## src/rtl/kmap_bist_pkg.sv

```systemverilog
// Shared types and constants for the K-map BIST checker.
package kmap_bist_pkg;

  localparam logic [15:0] KMAP_SOP_TRUTH = 16'hE3AA;  // F = QS + P'R'S + PQR + P'RS + PQ'R'
  localparam int unsigned IDX_W = 4;
  localparam int unsigned ERR_W = 5;

  typedef enum logic [1:0] {
    StIdle   = 2'd0,
    StSettle = 2'd1,
    StSample = 2'd2,
    StDone   = 2'd3
  } bist_state_e;

endpackage

```

## src/rtl/kmap_vector_counter.sv

```systemverilog
// Settle timer plus 4-bit vector index; the index doubles as the registered DUT stimulus.
module kmap_vector_counter
  import kmap_bist_pkg::*;
#(
  parameter int unsigned SETTLE_CYCLES = 2
) (
  input  logic             clk,
  input  logic             rst,
  input  logic             clear,
  input  logic             settle_en,
  input  logic             advance,
  output logic [IDX_W-1:0] idx,
  output logic             settle_done,
  output logic             last
);

  localparam logic [3:0] TimerLast = 4'(SETTLE_CYCLES - 1);

  logic [3:0]       timer_q;
  logic [IDX_W-1:0] idx_q;

  assign settle_done = settle_en && (timer_q == TimerLast);
  assign last        = (idx_q == '1);
  assign idx         = idx_q;

  always_ff @(posedge clk or posedge rst) begin
    if (rst) begin
      timer_q <= '0;
    end else if (clear || !settle_en || settle_done) begin
      timer_q <= '0;
    end else begin
      timer_q <= timer_q + 4'd1;
    end
  end

  // Index stops at 15; it holds between runs so the DUT inputs stay put.
  always_ff @(posedge clk or posedge rst) begin
    if (rst) begin
      idx_q <= '0;
    end else if (clear) begin
      idx_q <= '0;
    end else if (advance && !last) begin
      idx_q <= idx_q + 1'b1;
    end
  end

endmodule

```

## config.mk

```make
export PLATFORM = asap7
export DESIGN_NAME = kmap_vector_counter
export DESIGN_NICKNAME = d
export VERILOG_FILES = /design/src/rtl/kmap_bist_pkg.sv /design/src/rtl/kmap_vector_counter.sv
export SDC_FILE = /design/constraint.sdc
export NUM_CORES = 1
export LEC_CHECK = 0
export BUFFER_PORTS_ARGS = -buffer_cell BUFx2_ASAP7_75t_R
export CAP_MARGIN = 20
export CORE_ASPECT_RATIO = 0.8
export CORE_MARGIN = 1.5
export CORE_UTILIZATION = 30
export CORNER = BC
export DETAILED_ROUTE_END_ITERATION = 8
export SLEW_MARGIN = 20
export SYNTH_ARGS = -nofsm -noshare
export SYNTH_HDL_FRONTEND = slang
export SYNTH_SLANG_ARGS = --single-unit
```

## constraint.sdc

```tcl
# times in ps, capacitances in fF
create_clock -name clk -period 140 [get_ports clk]
set_clock_uncertainty 15 [all_clocks]
set_input_delay 0 -clock clk [delete_from_list [all_inputs] [get_ports clk]]
set_output_delay 0 -clock clk [all_outputs]
set_load 0.5 [all_outputs]
```

# Word-level counts from Yosys, hierarchy flattened

Cells that the tools add are included.

Mux-type cells: 3
Equal/unequal tests: 2
$add $sub $neg: 2
Reduce and logical (&&, ||, !) cells: 7

Operator list:

| operator                                                              | number |
|---|---|
| 4-bit two-way mux                                                     | 3 |
| 4-bit by 1-bit adder with 4-bit output, second input constant         | 2 |
| 4-bit by 1-bit equality test with 1-bit output, second input constant | 1 |
| 4-bit equality test, second input constant                            | 1 |
| 1-bit logical AND                                                     | 2 |
| 1-bit zero test                                                       | 2 |
| 1-bit logical OR                                                      | 2 |
| 2-bit nonzero test                                                    | 1 |

Output and inout bits: 6
Word-level logic and storage cells: 16
Input bits: 5
Flip-flop bits (word level): 8

# Longest topological paths before layout

Word-level depth: 5
Depth in mapped cells: 3
Depth with buffers taken out: 3

# Least setup slack after synthesis

OpenSTA, ideal clock, no wires.

Kind: register to register
Start: register timer_q[1]
End: register timer_q[3]
Setup slack: -6.3 ps
Library setup time: 14.5 ps
Buffers on the path: 0
Period minus slack after synthesis: 146.3 ps
Data required time: 110.5 ps
Cell stages (with the launch flop): 4
Data arrival time: 116.8 ps
Path through: DFFASRHQNx1 > OR3x1 > XOR2x2 > AND2x4

Word-level cells in the longest chain between the ends: 4
Elaborated cells on any way between the ends: 5
Classes of those cells: add/sub (1); eq/ne (1); mux (1); reduce/logical (2)

RTL lines:

| element                                                                        | RTL line                  | RTL |
|---|---|---|
| from (decl)                                                                    | kmap_vector_counter.sv:19 | `logic [3:0] timer_q;` |
| from (signal assigned)                                                         | kmap_vector_counter.sv:32 | `timer_q <= timer_q + 4'd1;` |
| branches (longest 3 deep; another with 4-bit by 1-bit adder with 4-bit output) | -                         |  |
| 4-bit two-way mux *                                                            | kmap_vector_counter.sv:29 | `end else if (clear \|\| !settle_en \|\| settle_done) begin` |

Every way passes the cells marked *.
A chain may end at the register's enable or synchronous reset.

# Final worst setup path

Start: register timer_q[0]
End: output settle_done

Word-level cells in the longest chain between the ends: 2

RTL lines:

| element                                        | RTL line                  | RTL |
|---|---|---|
| 4-bit by 1-bit equality test with 1-bit output | kmap_vector_counter.sv:22 | `assign settle_done = settle_en && (timer_q == TimerLast);` |
| 1-bit logical AND                              | kmap_vector_counter.sv:22 |  |
| to (decl)                                      | kmap_vector_counter.sv:13 | `output logic settle_done,` |

No other way between the ends.

==> qor.txt <==
CP Capture Type: output pin
max_cap viols: 0
Worst Hold Class: primary input to async pin
largest net degree at the start of global routing: 9
number of diodes: 0
final period utilization: 104%
failing checks: setup timing
Cell variety after synth: 19
syn_area_per_cell: 0.143 um^2
area grow syn2layout: 63.9%
area post-placement: 8.34 um^2
detailed placement HPWL: 94.5 um
minimum clock period: 146 ps
highest net fanout along the worst path: 2
Pleak: 5.04 nW
Required @ worst endpoint: 125 ps
Max VDD drop: 0.00460 V
IO buf count: 10
slack of the critical path: -5.74 ps
Die Y-Extent: 7.05 um
Fin. Hold Viols: 0
top cells by area, synth: DFFASRHQNx1 (49%), AND3x1 (5.7%), AOI211x1 (5.7%), INVx1 (5.7%), NOR2x1 (4.3%)
Worst-Skew Late Latency: 27 ps
CTS tree: built
antenna-violating nets left: 0
clock edge transition at the registers on the reported setup and hold paths: 11 ps
fin cells: 114
H-tree Lvls: 1
Post-Layout Inst Area: 10.1 um^2
Inst Count DP: 92
Rel. slew slack: 90.7%
status: finished, violations left
Switching Power: 45.1 uW
overall power: 148 uW
Peak Freq: 6860 MHz
NumNets Final: 93
DR vias: 557
grt total ovfl: 0
share of power burned in registers: 37.9%
core outline area: 19.0 um^2
clock sinks: 8
Seq cells post-synth: 8
Starting Density: 32.3%
Arr. time, crit path: 131 ps
Chip Width: 8.06 um
kind of start point of the critical path: flop
RSZ-0062 raised after global routing: true
Post-Route WL: 125 um
gr usage total: 3.04%
Fillers: 113
Main synth FF type: DFFASRHQNx1
Synth Instances: 43
Post-Syn Area: 6.14 um^2
Least-Margin Pin Slew: 29.8 ps
vias in the first global route: 563
sequential area share after synthesis: 49.4%
share of cells above drive strength 1: 52.3%
vias per cell: 4.89
gpl congestion: 0.503
total CTS buffers: 3
first-pass GRT wire length: 222 um
combinational power share: 25.0%
die area: 56.8 um^2
Pint: 103 uW
drt wl/cell: 1.10 um
Clock power frac: 37.1%
DRC violations left: 0
CTS max path bufs: 2
switch share: 30.5%
Yosys top cell by area: DFFASRHQNx1
IO Pins: 11
kind of critical path: flop to output pin
CTS root buffer: BUFx2
max-slew violations: 0
Setup-failing EPs final: 1
Async SR Flop Fraction: 100%
PwrDens: 14700 mW/mm^2
number of iterations in the first detailed-routing pass: 2
Detailed Route Iter0 Violations: 5
top cell type's share of synthesized area: 49.4%
Synth top cells by count: DFFASRHQNx1 (8), INVx1 (8), AND3x1 (4)
yosys warns: 1
row count: 14
-- per-layer routing --
metal	share of wire, %	GRT usage [%]	wire [um]	vias to the layer above
M6	0	0	0	0
M3	46	5.70	58	39
M5	6.4	1.56	8	0
M2	36	5.82	45	286
M7	0	0	0	-
M4	10	1.90	13	11
M1	-	-	-	221
-- path summary, 6_finish.rpt --
kind | slack, ps | startpoint | cells after the start | end
worst max-delay path | -6 | timer_q[0] | 4 | settle_done
worst min-delay path | 6 | rst | 6 | timer_q[3]
worst max register to register | 1 | timer_q[0] | 5 | timer_q[1]
worst min register to register | 41 | idx[3] | 2 | idx[3]
max in group asynchronous | 89 | rst | 6 | timer_q[0]
min in group clk | 7 | settle_en | 5 | timer_q[0]
-- state kept, by name, indices dropped and copies added, names as in the netlist --
name and cells:
idx 4, timer_q 4
-- cells in the final DEF (no fill, tap or decap), drive strengths merged, types with 2 or more instances in the layout --
master     instances
BUF               36
INV                9
DFFASRHQN          8
TIEHI              8
AND3               6
NOR2               3
AOI211             2
AO21               2
OA21               2
NAND2              2
AND2               2
-- power groups by stage --
stage,clock (mW),sequential [mW],combinational (mW)
final,0.0548,0.0560,0.0369
after global routing,0.0589,0.0560,0.0389
after CTS,0.0555,0.0563,0.0352
after detailed placement,0,0.0577,0.0230
after global placement,0,0.0576,0.0230
after floorplan,0,0.0583,0.0127
-- through the flow --
stage | util (%) | hold slack [ps] | setup TNS (ps) | setup WS, ps
2_1_floorplan | - | -20.4 | -5.02 | -5.02
3_3_place_gp | 43.9 | -6.35 | 0 | 7.03
3_5_place_dp | 43.9 | -6.13 | 0 | 6.88
4_1_cts | 52.1 | 6.47 | -6.48 | -6.35
5_1_grt | 53.0 | 6.15 | -11.7 | -9.82
6_report | 53.0 | 6.41 | -5.74 | -5.74
-- worst max-delay path, cell delays in order (launching register included) --
cell,delay [ps]
DFFASRHQNx1,42
BUFx3,17
INVx2,6
AND5x1,25
BUFx3,13
-- kinds of logic (layout without fill, tap and decap cells) --
kind of cell	after synthesis	after routing	synth area share (%)
buffers and inverters	9	45	6.65
xor gates and xnor gates	1	1	2.61
DFF	8	8	49.4
other	1	8	0.713
and+or+nand+nor	17	17	26.8
AOI/OAI and AO/OA	7	7	13.8
-- what timing repair did --
item	CTS	global route
endpoints found under the setup margin	2	3
hold buffers	14	0
pin swaps	3	4
gates resized for setup	3	0
endpoints found under the hold margin	16	0
setup buffers	3	2
-- layout make-up --
| class | count | area (um^2) | share of cell area, % |
|---|---|---|---|
| Inverter | 9 | 0.423 | 4.20 |
| Sequential cell | 8 | 3.03 | 30.1 |
| Clock buffer | 3 | 0.219 | 2.17 |
| Timing Repair Buffer | 33 | 2.57 | 25.5 |
| Tie cell | 8 | 0.350 | 3.48 |
| Multi-Input combinational cell | 25 | 2.65 | 26.4 |
| Tap cell | 28 | 0.816 | 8.12 |
Note: power is estimated with default switching activity, not from simulation.
